===== src/rtl/apb_master_arbiter_pkg.sv =====
// Shared types and constants for the two-requester APB master arbiter.
//   arb_state_t : arbiter FSM state (IDLE / ACCESS)
//   req_id_t    : requester index (0 = m0/CPU, 1 = m1/debug-DMA)
//   PRIO_*      : arbitration policy selectors
package apb_arb_pkg;

    typedef enum logic {
        ARB_IDLE   = 1'b0,
        ARB_ACCESS = 1'b1
    } arb_state_t;

    typedef logic req_id_t;

    localparam int PRIO_RR    = 0;
    localparam int PRIO_FIXED = 1;

endpackage


===== src/rtl/apb_master_arbiter_if.sv =====
// APB4 signal bundle used for both requester ports and the interconnect port.
//   master modport : drives the request (paddr..pstrb), receives the response
//   slave  modport : receives the request, drives the response (pready/prdata/pslverr)
interface apb_master_arbiter_if #(
    parameter int ADDR_W = 32,
    parameter int DATA_W = 32
);
    logic [ADDR_W-1:0]   paddr;
    logic                psel;
    logic                penable;
    logic                pwrite;
    logic [DATA_W-1:0]   pwdata;
    logic [DATA_W/8-1:0] pstrb;
    logic                pready;
    logic [DATA_W-1:0]   prdata;
    logic                pslverr;

    modport master (
        output paddr, psel, penable, pwrite, pwdata, pstrb,
        input  pready, prdata, pslverr
    );

    modport slave (
        input  paddr, psel, penable, pwrite, pwdata, pstrb,
        output pready, prdata, pslverr
    );
endinterface


===== src/rtl/apb_master_arbiter_picker.sv =====
// Combinational winner selection for the APB arbiter.
//   psel       : request vector {m1, m0}
//   last_grant : owner of the most recently completed transfer
//   starve_cnt : consecutive m0 grants made while m1 was waiting
//   valid      : at least one requester is asking
//   winner     : requester to grant this cycle
//   starve_nxt : starve_cnt value to load if this grant is taken
module apb_arb_picker
    import apb_arb_pkg::*;
#(
    parameter int PRIO_MODE    = PRIO_RR,
    parameter int STARVE_LIMIT = 4
) (
    input  logic [1:0] psel,
    input  req_id_t    last_grant,
    input  logic [3:0] starve_cnt,
    output logic       valid,
    output req_id_t    winner,
    output logic [3:0] starve_nxt
);

    localparam logic [3:0] LIMIT = 4'(STARVE_LIMIT);

    always_comb begin
        valid      = |psel;
        winner     = 1'b0;
        starve_nxt = starve_cnt;

        case (psel)
            2'b01:   winner = 1'b0;
            2'b10:   winner = 1'b1;
            2'b11: begin
                if (PRIO_MODE == PRIO_RR) begin
                    winner = ~last_grant;
                end else begin
                    // m0 normally wins; m1 breaks through once m0 has had its quota
                    winner = (starve_cnt == LIMIT);
                end
            end
            default: winner = 1'b0;
        endcase

        if (valid) begin
            if (winner) begin
                starve_nxt = 4'd0;
            end else if (psel[1]) begin
                starve_nxt = (starve_cnt == LIMIT) ? starve_cnt : starve_cnt + 4'd1;
            end else begin
                starve_nxt = 4'd0;
            end
        end
    end

endmodule


===== src/rtl/apb_master_arbiter.sv =====
// Shares one APB4 master port between two requesters, one whole transfer at a
// time, with zero added latency and no bubble between back-to-back transfers.
//   pclk, preset_n : clock, synchronous active-low reset
//   m0, m1         : requester ports (m0 = CPU, m1 = debug/DMA)
//   s              : port toward the peripheral interconnect
//   arb_busy       : a transfer is in its ACCESS phase
//   arb_owner      : current (or most recent) owner, 0 = m0
//   proto_err      : one-cycle pulse when the owner drops psel mid-transfer
//
// state      | meaning
// -----------+-----------------------------------------------------------
// ARB_IDLE   | no transfer in ACCESS; a winner, if any, is in SETUP now
// ARB_ACCESS | forwarding owner's transfer until the slave raises pready
module apb_master_arbiter
    import apb_arb_pkg::*;
#(
    parameter int ADDR_W       = 32,
    parameter int DATA_W       = 32,
    parameter int PRIO_MODE    = PRIO_RR,
    parameter int STARVE_LIMIT = 4
) (
    input  logic                 pclk,
    input  logic                 preset_n,
    apb_master_arbiter_if.slave  m0,
    apb_master_arbiter_if.slave  m1,
    apb_master_arbiter_if.master s,
    output logic                 arb_busy,
    output req_id_t              arb_owner,
    output logic                 proto_err
);

    arb_state_t state, state_nxt;
    req_id_t    owner;
    req_id_t    last_grant;
    logic [3:0] starve_cnt;
    logic       drop_seen;

    logic       pick_valid;
    req_id_t    pick_winner;
    logic [3:0] starve_nxt;
    req_id_t    src_sel;
    logic       owner_psel;
    logic       m0_done;
    logic       m1_done;

    // Requester penable is not needed: SETUP/ACCESS phasing is regenerated here.
    logic unused_penable;
    assign unused_penable = m0.penable ^ m1.penable;

    apb_arb_picker #(
        .PRIO_MODE    (PRIO_MODE),
        .STARVE_LIMIT (STARVE_LIMIT)
    ) u_picker (
        .psel       ({m1.psel, m0.psel}),
        .last_grant (last_grant),
        .starve_cnt (starve_cnt),
        .valid      (pick_valid),
        .winner     (pick_winner),
        .starve_nxt (starve_nxt)
    );

    assign owner_psel = owner ? m1.psel : m0.psel;

    always_ff @(posedge pclk) begin
        if (!preset_n) begin
            state <= ARB_IDLE;
        end else begin
            state <= state_nxt;
        end
    end

    always_comb begin
        state_nxt = state;
        case (state)
            ARB_IDLE:   if (pick_valid) state_nxt = ARB_ACCESS;
            ARB_ACCESS: if (s.pready)   state_nxt = ARB_IDLE;
            default:    state_nxt = ARB_IDLE;
        endcase
    end

    // last_grant resets to 1 so that m0 wins the first round-robin tie.
    always_ff @(posedge pclk) begin
        if (!preset_n) begin
            owner      <= 1'b0;
            last_grant <= 1'b1;
            starve_cnt <= 4'd0;
            drop_seen  <= 1'b0;
        end else if (state == ARB_IDLE) begin
            drop_seen <= 1'b0;
            if (pick_valid) begin
                owner      <= pick_winner;
                starve_cnt <= starve_nxt;
            end
        end else begin
            if (!owner_psel) drop_seen <= 1'b1;
            if (s.pready)    last_grant <= owner;
        end
    end

    always_comb begin
        src_sel   = owner;
        arb_owner = owner;
        s.psel    = 1'b0;
        s.penable = 1'b0;
        case (state)
            ARB_IDLE: begin
                s.psel = pick_valid;
                if (pick_valid) begin
                    src_sel   = pick_winner;
                    arb_owner = pick_winner;
                end else begin
                    src_sel = 1'b0;
                end
            end
            ARB_ACCESS: begin
                s.psel    = 1'b1;
                s.penable = 1'b1;
            end
            default: ;
        endcase

        s.paddr  = src_sel ? m1.paddr  : m0.paddr;
        s.pwrite = src_sel ? m1.pwrite : m0.pwrite;
        s.pwdata = src_sel ? m1.pwdata : m0.pwdata;
        s.pstrb  = src_sel ? m1.pstrb  : m0.pstrb;

        m0_done = (state == ARB_ACCESS) && (owner == 1'b0) && s.pready;
        m1_done = (state == ARB_ACCESS) && (owner == 1'b1) && s.pready;

        m0.pready  = m0_done;
        m0.prdata  = m0_done ? s.prdata : '0;
        m0.pslverr = m0_done & s.pslverr;
        m1.pready  = m1_done;
        m1.prdata  = m1_done ? s.prdata : '0;
        m1.pslverr = m1_done & s.pslverr;

        arb_busy  = (state == ARB_ACCESS);
        proto_err = (state == ARB_ACCESS) && !owner_psel && !drop_seen;
    end

endmodule


===== src/flat_wrapper.sv =====
// flat-port wrapper written by rule: the top's interface ports become plain ports
module apb_master_arbiter_flat import apb_arb_pkg::*;
#(
    parameter int ADDR_W       = 32,
    parameter int DATA_W       = 32,
    parameter int PRIO_MODE    = PRIO_RR,
    parameter int STARVE_LIMIT = 4
)
  (pclk, preset_n, arb_busy, arb_owner, proto_err, m0_paddr, m0_psel, m0_penable, m0_pwrite, m0_pwdata, m0_pstrb, m0_pready, m0_prdata, m0_pslverr, m1_paddr, m1_psel, m1_penable, m1_pwrite, m1_pwdata, m1_pstrb, m1_pready, m1_prdata, m1_pslverr, s_paddr, s_psel, s_penable, s_pwrite, s_pwdata, s_pstrb, s_pready, s_prdata, s_pslverr);
  apb_master_arbiter_if #(.ADDR_W(ADDR_W), .DATA_W(DATA_W)) m0_i ();
  apb_master_arbiter_if #(.ADDR_W(ADDR_W), .DATA_W(DATA_W)) m1_i ();
  apb_master_arbiter_if #(.ADDR_W(ADDR_W), .DATA_W(DATA_W)) s_i ();
  input  logic pclk;
  input  logic preset_n;
  output logic arb_busy;
  output req_id_t arb_owner;
  output logic proto_err;
  input wire logic [$bits(m0_i.paddr)-1:0] m0_paddr;
  input wire logic [$bits(m0_i.psel)-1:0] m0_psel;
  input wire logic [$bits(m0_i.penable)-1:0] m0_penable;
  input wire logic [$bits(m0_i.pwrite)-1:0] m0_pwrite;
  input wire logic [$bits(m0_i.pwdata)-1:0] m0_pwdata;
  input wire logic [$bits(m0_i.pstrb)-1:0] m0_pstrb;
  output wire logic [$bits(m0_i.pready)-1:0] m0_pready;
  output wire logic [$bits(m0_i.prdata)-1:0] m0_prdata;
  output wire logic [$bits(m0_i.pslverr)-1:0] m0_pslverr;
  input wire logic [$bits(m1_i.paddr)-1:0] m1_paddr;
  input wire logic [$bits(m1_i.psel)-1:0] m1_psel;
  input wire logic [$bits(m1_i.penable)-1:0] m1_penable;
  input wire logic [$bits(m1_i.pwrite)-1:0] m1_pwrite;
  input wire logic [$bits(m1_i.pwdata)-1:0] m1_pwdata;
  input wire logic [$bits(m1_i.pstrb)-1:0] m1_pstrb;
  output wire logic [$bits(m1_i.pready)-1:0] m1_pready;
  output wire logic [$bits(m1_i.prdata)-1:0] m1_prdata;
  output wire logic [$bits(m1_i.pslverr)-1:0] m1_pslverr;
  output wire logic [$bits(s_i.paddr)-1:0] s_paddr;
  output wire logic [$bits(s_i.psel)-1:0] s_psel;
  output wire logic [$bits(s_i.penable)-1:0] s_penable;
  output wire logic [$bits(s_i.pwrite)-1:0] s_pwrite;
  output wire logic [$bits(s_i.pwdata)-1:0] s_pwdata;
  output wire logic [$bits(s_i.pstrb)-1:0] s_pstrb;
  input wire logic [$bits(s_i.pready)-1:0] s_pready;
  input wire logic [$bits(s_i.prdata)-1:0] s_prdata;
  input wire logic [$bits(s_i.pslverr)-1:0] s_pslverr;
  assign m0_i.paddr = m0_paddr;
  assign m0_i.psel = m0_psel;
  assign m0_i.penable = m0_penable;
  assign m0_i.pwrite = m0_pwrite;
  assign m0_i.pwdata = m0_pwdata;
  assign m0_i.pstrb = m0_pstrb;
  assign m0_pready = m0_i.pready;
  assign m0_prdata = m0_i.prdata;
  assign m0_pslverr = m0_i.pslverr;
  assign m1_i.paddr = m1_paddr;
  assign m1_i.psel = m1_psel;
  assign m1_i.penable = m1_penable;
  assign m1_i.pwrite = m1_pwrite;
  assign m1_i.pwdata = m1_pwdata;
  assign m1_i.pstrb = m1_pstrb;
  assign m1_pready = m1_i.pready;
  assign m1_prdata = m1_i.prdata;
  assign m1_pslverr = m1_i.pslverr;
  assign s_paddr = s_i.paddr;
  assign s_psel = s_i.psel;
  assign s_penable = s_i.penable;
  assign s_pwrite = s_i.pwrite;
  assign s_pwdata = s_i.pwdata;
  assign s_pstrb = s_i.pstrb;
  assign s_i.pready = s_pready;
  assign s_i.prdata = s_prdata;
  assign s_i.pslverr = s_pslverr;
  apb_master_arbiter #(.ADDR_W(ADDR_W), .DATA_W(DATA_W), .PRIO_MODE(PRIO_MODE), .STARVE_LIMIT(STARVE_LIMIT)) u_core (.pclk(pclk), .preset_n(preset_n), .m0(m0_i), .m1(m1_i), .s(s_i), .arb_busy(arb_busy), .arb_owner(arb_owner), .proto_err(proto_err));
endmodule

===== config.mk =====
export PLATFORM = asap7
export DESIGN_NAME = apb_master_arbiter_flat
export DESIGN_NICKNAME = d
export VERILOG_FILES = /design/src/rtl/apb_master_arbiter_pkg.sv /design/src/rtl/apb_master_arbiter_if.sv /design/src/rtl/apb_master_arbiter_picker.sv /design/src/rtl/apb_master_arbiter.sv /design/src/flat_wrapper.sv
export SDC_FILE = /design/constraint.sdc
export NUM_CORES = 1
export LEC_CHECK = 0
export BUFFER_PORTS_ARGS = -buffer_cell BUFx4_ASAP7_75t_R
export CORE_ASPECT_RATIO = 1.5
export CORE_MARGIN = 2.5
export CORE_UTILIZATION = 27
export CORNER = BC
export CTS_CLUSTER_DIAMETER = 20
export DETAILED_ROUTE_END_ITERATION = 12
export PLACE_DENSITY = 0.85
export SLEW_MARGIN = 0
export SYNTH_ARGS = -nofsm -noshare
export SYNTH_HDL_FRONTEND = slang
export SYNTH_SLANG_ARGS = --single-unit

===== constraint.sdc =====
# times in ps, capacitances in fF
create_clock -name pclk -period 170 [get_ports pclk]
set_clock_uncertainty 15 [all_clocks]
set_input_delay 25.5 -clock pclk [delete_from_list [all_inputs] [get_ports pclk]]
set_output_delay 25.5 -clock pclk [all_outputs]
set_load 10 [all_outputs]

==> results of run 1 <==
==> cells by family after synthesis <==
group / count (synthesis) / share of synthesized area, %
and+or+nand+nor: 148 / 55.2
buffers and inverters: 34 / 11.6
DFF: 4 / 4.95
AOI/OAI and AO/OA: 74 / 28.3
==> cells in the mapped netlist, drive strengths merged <==
cell    count  area share [%]
OA211       1            0.50
OR3         1            0.37
AND3       72              27
OA21        1            0.43
BUF        30              11
AND2       67              25
NOR2        1            0.37
NAND2       6             2.5
OR2         1            0.37
DFFHQN      4             5.0
INV         4            0.80
AO21       72              27
==> through the flow <==
stage,hold WS (ps),setup WS [ps]
after CTS,1.01,-69.9
after detailed placement,24.6,-39.5
after global placement,24.1,-38.1
after floorplan,6.22,-31.4
==> timing repair <==
item                                    4_1_cts
hold endpoints to repair                      3
resized for setup                           296
endpoints found under the setup margin      142
pin swaps                                    32
hold buffers                                  1
setup buffers                                 5
gates cloned                                  4
==> impl_metrics.toml, run 1 <==
[synthesis]
yosysSeqAreaShare_pct = 4.95
synth-seq-cells = 4
post_synth_instance_area_um2 = 23.6
synth_cells = 260
syn_avg_cell_area_um2 = 0.0906
yosysWarnings = 1
postSynthNetCount = 438
ys_types = 18

[clocking]
cts_max_path_buffers = 2
h-tree-depth = 1
clock-sinks = 4
clockRootBuffer = "BUFx4"
numCtsBuffers = 3

[timing]
worst-ep-kind = "primary output"
worst_endpoint = "s_paddr[29]"

[outcome]
lastStage = "global routing (5_1_grt)"
stop_error = "[ERROR DPL-0033] detailed placement checks failed during check placement."
status = "did not finish"

[floorplan]
die_x_um = 12.6
die_height_um = 16.4
num_rows = 41
start_util_pct = 28.2
ios = 320

[placed_design]
dp_hpwl_mm = 1.80
placed_area_um2 = 62.0
dp_cells = 652
finalWeightedCongestion = 0.634
port_buffers = 317

[global_routing]
grt_max_degree = 31
==> inputs of run 2 (changes only) <==
Settings changed: CORE_ASPECT_RATIO 1.5 to not set, CORE_UTILIZATION 27 to 25, CTS_CLUSTER_DIAMETER 20 to not set, PLACE_DENSITY 0.85 to not set, PLACE_DENSITY_LB_ADDON set to 0.15.
Clock period 170 ps to 220 ps, I/O delays scaled along.
==> run 2 against run 1 <==
- the flow now finishes, with violations (negative setup slack)
- synthesized area stayed put
- synthesized cell count stayed put
==> impl_metrics.toml, run 2 <==
[layout]
nNetsFinal = 768
final_cell_mix = "193 x BUFx4, 79 x BUFx6f, 71 x AND3x1"
fin_area_um2 = 77.0
drive_gt1_share_pct = 75.5
fillCellCount = 335
diodes = 0
layout.cells.non_filler = 658
area_delta_synth_final_pct = 227
layout_commonest_cell = "BUFx4"

[min_path]
hp-class = "in -> reg"
min_delay_path_depth = 2
min_from = "preset_n"
min_to = "u_core.last_grant"

[synthesis]
postSynthNetCount = 438
syn_avg_cell_area_um2 = 0.0906
ys_types = 18
yosysWarnings = 1
yosysTopAreaCell = "AND3x1"
netlist.area_leader.share_pct = 26.7
synth-seq-cells = 4
async_reset_ff_share_pct = 0
synth_ff_type = "DFFHQNx1"
yosysSeqAreaShare_pct = 4.95
synth_cells = 260
synth_commonest_cells = "72 x AND3x1, 67 x AND2x2, 62 x AO21x1"
yosysMostFrequentCell = "AND3x1"
netlist_top_cells_area = "AND3x1 27%, AND2x2 25%, AO21x1 23%"
post_synth_instance_area_um2 = 23.6

[floorplan]
ios = 320
die_x_um = 14.7
num_rows = 35
core_area_um2 = 91.3
fp.dieArea_um2 = 216
start_util_pct = 25.8
die_height_um = 14.7

[detailed_routing]
drt-initial-drc-count = 45
drt_wl_total_mm = 2.45
via_per_inst = 6.65
drtAntennaViolNets = 0
first_pass_iters = 4
vias = 4373
drc = 0
wl_per_cell_um = 3.72

[clocking]
clock-sinks = 4
cts_max_path_buffers = 2
clock_latency_ps = 28
tritoncts = "done"
h-tree-depth = 1
cts_hold_buffers = 0
clockRootBuffer = "BUFx2"
cts.clk_slew.worst_paths_ps = 10
numCtsBuffers = 3

[worst_setup_path]
worstSetupEndpointType = "output port"
cp.arrival_ps = 204
crit_path_max_incr_delay_ps = 44
r2r_setup_slack_ps = 52
required_ps = 172
r2r-start = "u_core.arb_busy"
criticalPathCategory = "reg -> out"
r2r_end = "u_core.last_grant"
cp_cell_sequence = "NAND2x1, AO21x2, BUFx6f, AND3x1, AO21x1, BUFx4"
ff2ff_path_depth = 6
cp_max_fo = 16
crit_slowest_cell = "DFFHQNx1"
critPathLaunchType = "flop"

[placed_design]
dp_cells = 635
placed_area_um2 = 57.4
finalWeightedCongestion = 0.552
place_ws_ps = -7.18
dp_hpwl_mm = 1.62
port_buffers = 317

[timing]
fmax_mhz = 3970
finalMaxSlewViolations = 0
report.final.setup_viol = 138
fin_crit_sh_pct = 114
layout_min_cycle_time_ps = 252
rsz0062_at_grt = "yes"
finalHoldViolCount = 0
worstMarginPinSlew_ps = 43.6
fin_ws_ps = -31.6
relSlewSlack_pct = 86.4
fin_hold_ws_ps = 2.71

[global_routing]
overflow = 0
grt.total_usage_pct = 11.2
grt_pass1_wl_mm = 2.86
grt_pass1_vias = 4199
grt_max_degree = 40

[power_and_ir_drop]
powerDensity_mw_per_mm2 = 11000
p_leak_uw = 0.0744
irDropWorstVdd_v = 0.00458
power_uw = 848

[job]
cap_violations = 0

[outcome]
failed_checks = "negative setup slack"
status = "finished, violations left"
run 2: cell counts after synthesis:
No cell type changed its count.
run 2: how the worst max path moves through the flow:
stage | depth (start not counted) | slack (ps) | startpoint | to
after floorplan | 5 | 2 | u_core.arb_busy | m1_prdata[22]
after global placement | 7 | -7 | m1_psel | s_paddr[17]
after detailed placement | 7 | -7 | m1_psel | s_paddr[27]
after CTS | 6 | -19 | u_core.arb_busy | s_pstrb[0]
after global routing | 6 | -35 | u_core.arb_busy | s_pwdata[0]
final | 6 | -32 | u_core.arb_busy | s_pwdata[0]
run 2: metal layers:
layer	share of wire [%]	routed length, um	up-vias	GRT usage (%)
M1	-	-	1553	-
M2	26	628	2133	16.0
M3	40	975	499	19.3
M4	19	465	188	12.0
M5	16	381	0	8.95
M6	0	0	0	0
M7	0	0	-	0
run 2: layout make-up:
cell class | instances | area (um2) | share of cell area, %
inverter | 4 | 0.219 | 0.284
multi-input combinational | 224 | 23.8 | 31.0
timing repair buffer | 353 | 49.5 | 64.3
sequential | 4 | 1.17 | 1.51
clock buffer | 3 | 0.219 | 0.284
tap | 70 | 2.04 | 2.65
run 2: cell families (layout without fill, tap and decap cells):
logic type | after synthesis | in the layout | synth area share [%]
DFF | 4 | 4 | 4.95
and+or+nand+nor | 148 | 149 | 55.2
AOI/OAI and AO/OA | 74 | 75 | 28.3
buffers and inverters | 34 | 360 | 11.6
run 2: critical path, delay by kind of cell, from the launching register on:
kind / cells / cell delay (ps)
buf+inv: 2 / 46
compound gates: 2 / 39
simple gates: 2 / 41
flops: 1 / 44
run 2: what timing repair did:
action,CTS,global route
gates cloned,15,1
pin swaps,4,30
resized for setup,261,159
setup endpoints to repair,137,138
setup buffers,3,2
run 2: stage by stage:
stage / TNS [ps] / utilization (%)
after global placement: -245 / 62.9
final: -2554 / 84.3
after detailed placement: -265 / 62.9
after floorplan: 0 / -
after global routing: -3237 / 84.3
after CTS: -1285 / 74.9
run 2: report_power, final:
| part | switching [uW] | internal (uW) |
|---|---|---|
| Combinational | 401 | 382 |
| Sequential | 1.73 | 30.0 |
| Clock | 15.0 | 18.0 |
| Total | 418 | 430 |
Power figures use the tool's default switching activity.
==> inputs of run 3 (changes only) <==
Settings changed: PLACE_DENSITY_LB_ADDON 0.15 to 0.1.
==> run 3 against run 2 <==
- the run still ends with negative setup slack unresolved
- via count decreased by 2.4%
- sequential share of layout area barely moved
- clock power decreased by 11%
- largest power group unchanged
==> impl_metrics.toml, run 3 (synthesis results as in run 2) <==
[min_path]
hp-class = "in -> reg"
min_from = "preset_n"
min_delay_path_depth = 2
min_to = "u_core.last_grant"

[timing]
fmax_mhz = 4120
fin_hold_ws_ps = 5.89
worstMarginPinSlew_ps = 44.3
fin_crit_sh_pct = 110
layout_min_cycle_time_ps = 243
fin_ws_ps = -22.7
rsz0062_at_grt = "yes"
report.final.setup_viol = 136
finalHoldViolCount = 0
finalMaxSlewViolations = 0
relSlewSlack_pct = 86.1

[floorplan]
die_x_um = 14.7
num_rows = 35
die_height_um = 14.7
start_util_pct = 25.8
ios = 320
core_area_um2 = 91.3
fp.dieArea_um2 = 216

[clocking]
numCtsBuffers = 3
clockRootBuffer = "BUFx2"
cts_hold_buffers = 0
h-tree-depth = 1
clock_latency_ps = 26
cts.clk_slew.worst_paths_ps = 7
tritoncts = "done"
cts_max_path_buffers = 2
clock-sinks = 4

[layout]
layout.cells.non_filler = 653
fillCellCount = 357
fin_util_pct = 83.0
multi_input_area_um2 = 23.5
regArea_um2 = 1.17
layout_commonest_cell = "BUFx4"
nNetsFinal = 763
drive_gt1_share_pct = 75.3
diodes = 0
final_cell_mix = "191 x BUFx4, 88 x BUFx6f, 71 x AND3x1"
area_delta_synth_final_pct = 222

[power_and_ir_drop]
power_uw = 836
p_leak_uw = 0.0727
powerDensity_mw_per_mm2 = 11000
irDropWorstVdd_v = 0.00396

[job]
cap_violations = 0

[global_routing]
overflow = 0
grt_pass1_wl_mm = 2.55
grt_pass1_vias = 3987
grt.total_usage_pct = 9.76
grt_max_degree = 33

[worst_setup_path]
ff2ff_path_depth = 6
r2r_setup_slack_ps = 54
r2r-start = "u_core.arb_busy"
r2r_end = "u_core.last_grant"
critPathLaunchType = "flop"
worstSetupEndpointType = "output port"
cp_max_fo = 24
cp.arrival_ps = 195
required_ps = 172
criticalPathCategory = "reg -> out"

[detailed_routing]
drt_wl_total_mm = 2.26
vias = 4269
first_pass_iters = 3
via_per_inst = 6.54
drtAntennaViolNets = 0
drc = 0
wl_per_cell_um = 3.45
drt-initial-drc-count = 76

[placed_design]
port_buffers = 317
dp_cells = 635
finalWeightedCongestion = 0.552
dp_hpwl_mm = 1.62

[outcome]
status = "finished, violations left"
failed_checks = "negative setup slack"
==> run 3: cell count changes in the layout (fill, tap and decap cells not counted), sizes merged <==
cell	before	now
BUF	356	353
NAND2	7	6
AO21	73	72
==> run 3: layout make-up <==
type                    count  share of cell area, %
multi-input cells         222                   30.9
flip-flops and latches      4                   1.54
inverters                   4                  0.288
well taps                  70                   2.69
clock buffers               3                  0.288
repair buffers            350                   64.3
==> run 3: critical path: stages, from the launching register on <==
cell and delay, ps:
DFFHQNx1 43, NAND2x1 9, AO21x2 29, NAND2x2 18, BUFx6f 21, AO21x1 21
BUFx6f 17
==> run 3: where the power goes <==
| part | switching [uW] | internal [uW] | leakage (uW) |
|---|---|---|---|
| clock network | 11.4 | 17.9 | 0.000130 |
| logic | 396 | 379 | 0.0720 |
| registers | 1.42 | 30.1 | 0.000613 |
==> run 3: worst max path at each step <==
stage                         start            end  slack (ps)  depth (start not counted)
global route        u_core.arb_busy    s_pwdata[3]         -27                          6
finish              u_core.arb_busy    s_pwdata[3]         -23                          6
global placement            m1_psel    s_pwdata[8]          -5                          7
CTS                 u_core.arb_busy    s_paddr[28]         -20                          6
detailed placement          m1_psel    s_pwdata[8]          -7                          7
floorplan           u_core.arb_busy  m1_prdata[22]           2                          5
==> run 3: timing repair <==
action	CTS	global route
pin swaps	13	41
gates resized for setup	189	221
gates cloned	5	3
setup buffers	3	6
endpoints found under the setup margin	137	136
==> run 3: metal layers <==
| metal | GRT usage (%) | routed length [um] | part of all wire [%] |
|---|---|---|---|
| M4 | 13.0 | 494 | 22 |
| M6 | 0 | 0 | 0 |
| M5 | 8.18 | 361 | 16 |
| M2 | 14.3 | 602 | 27 |
| M3 | 14.4 | 797 | 35 |
| M7 | 0 | 0 | 0 |
==> run 3: stage by stage <==
step	area [um2]	setup WS, ps	setup TNS (ps)
finish	75.9	-22.7	-1754
global route	75.9	-27.0	-2476
CTS	63.0	-20.1	-1272
detailed placement	57.5	-6.63	-310
global placement	57.5	-5.07	-207
floorplan	23.6	1.52	0
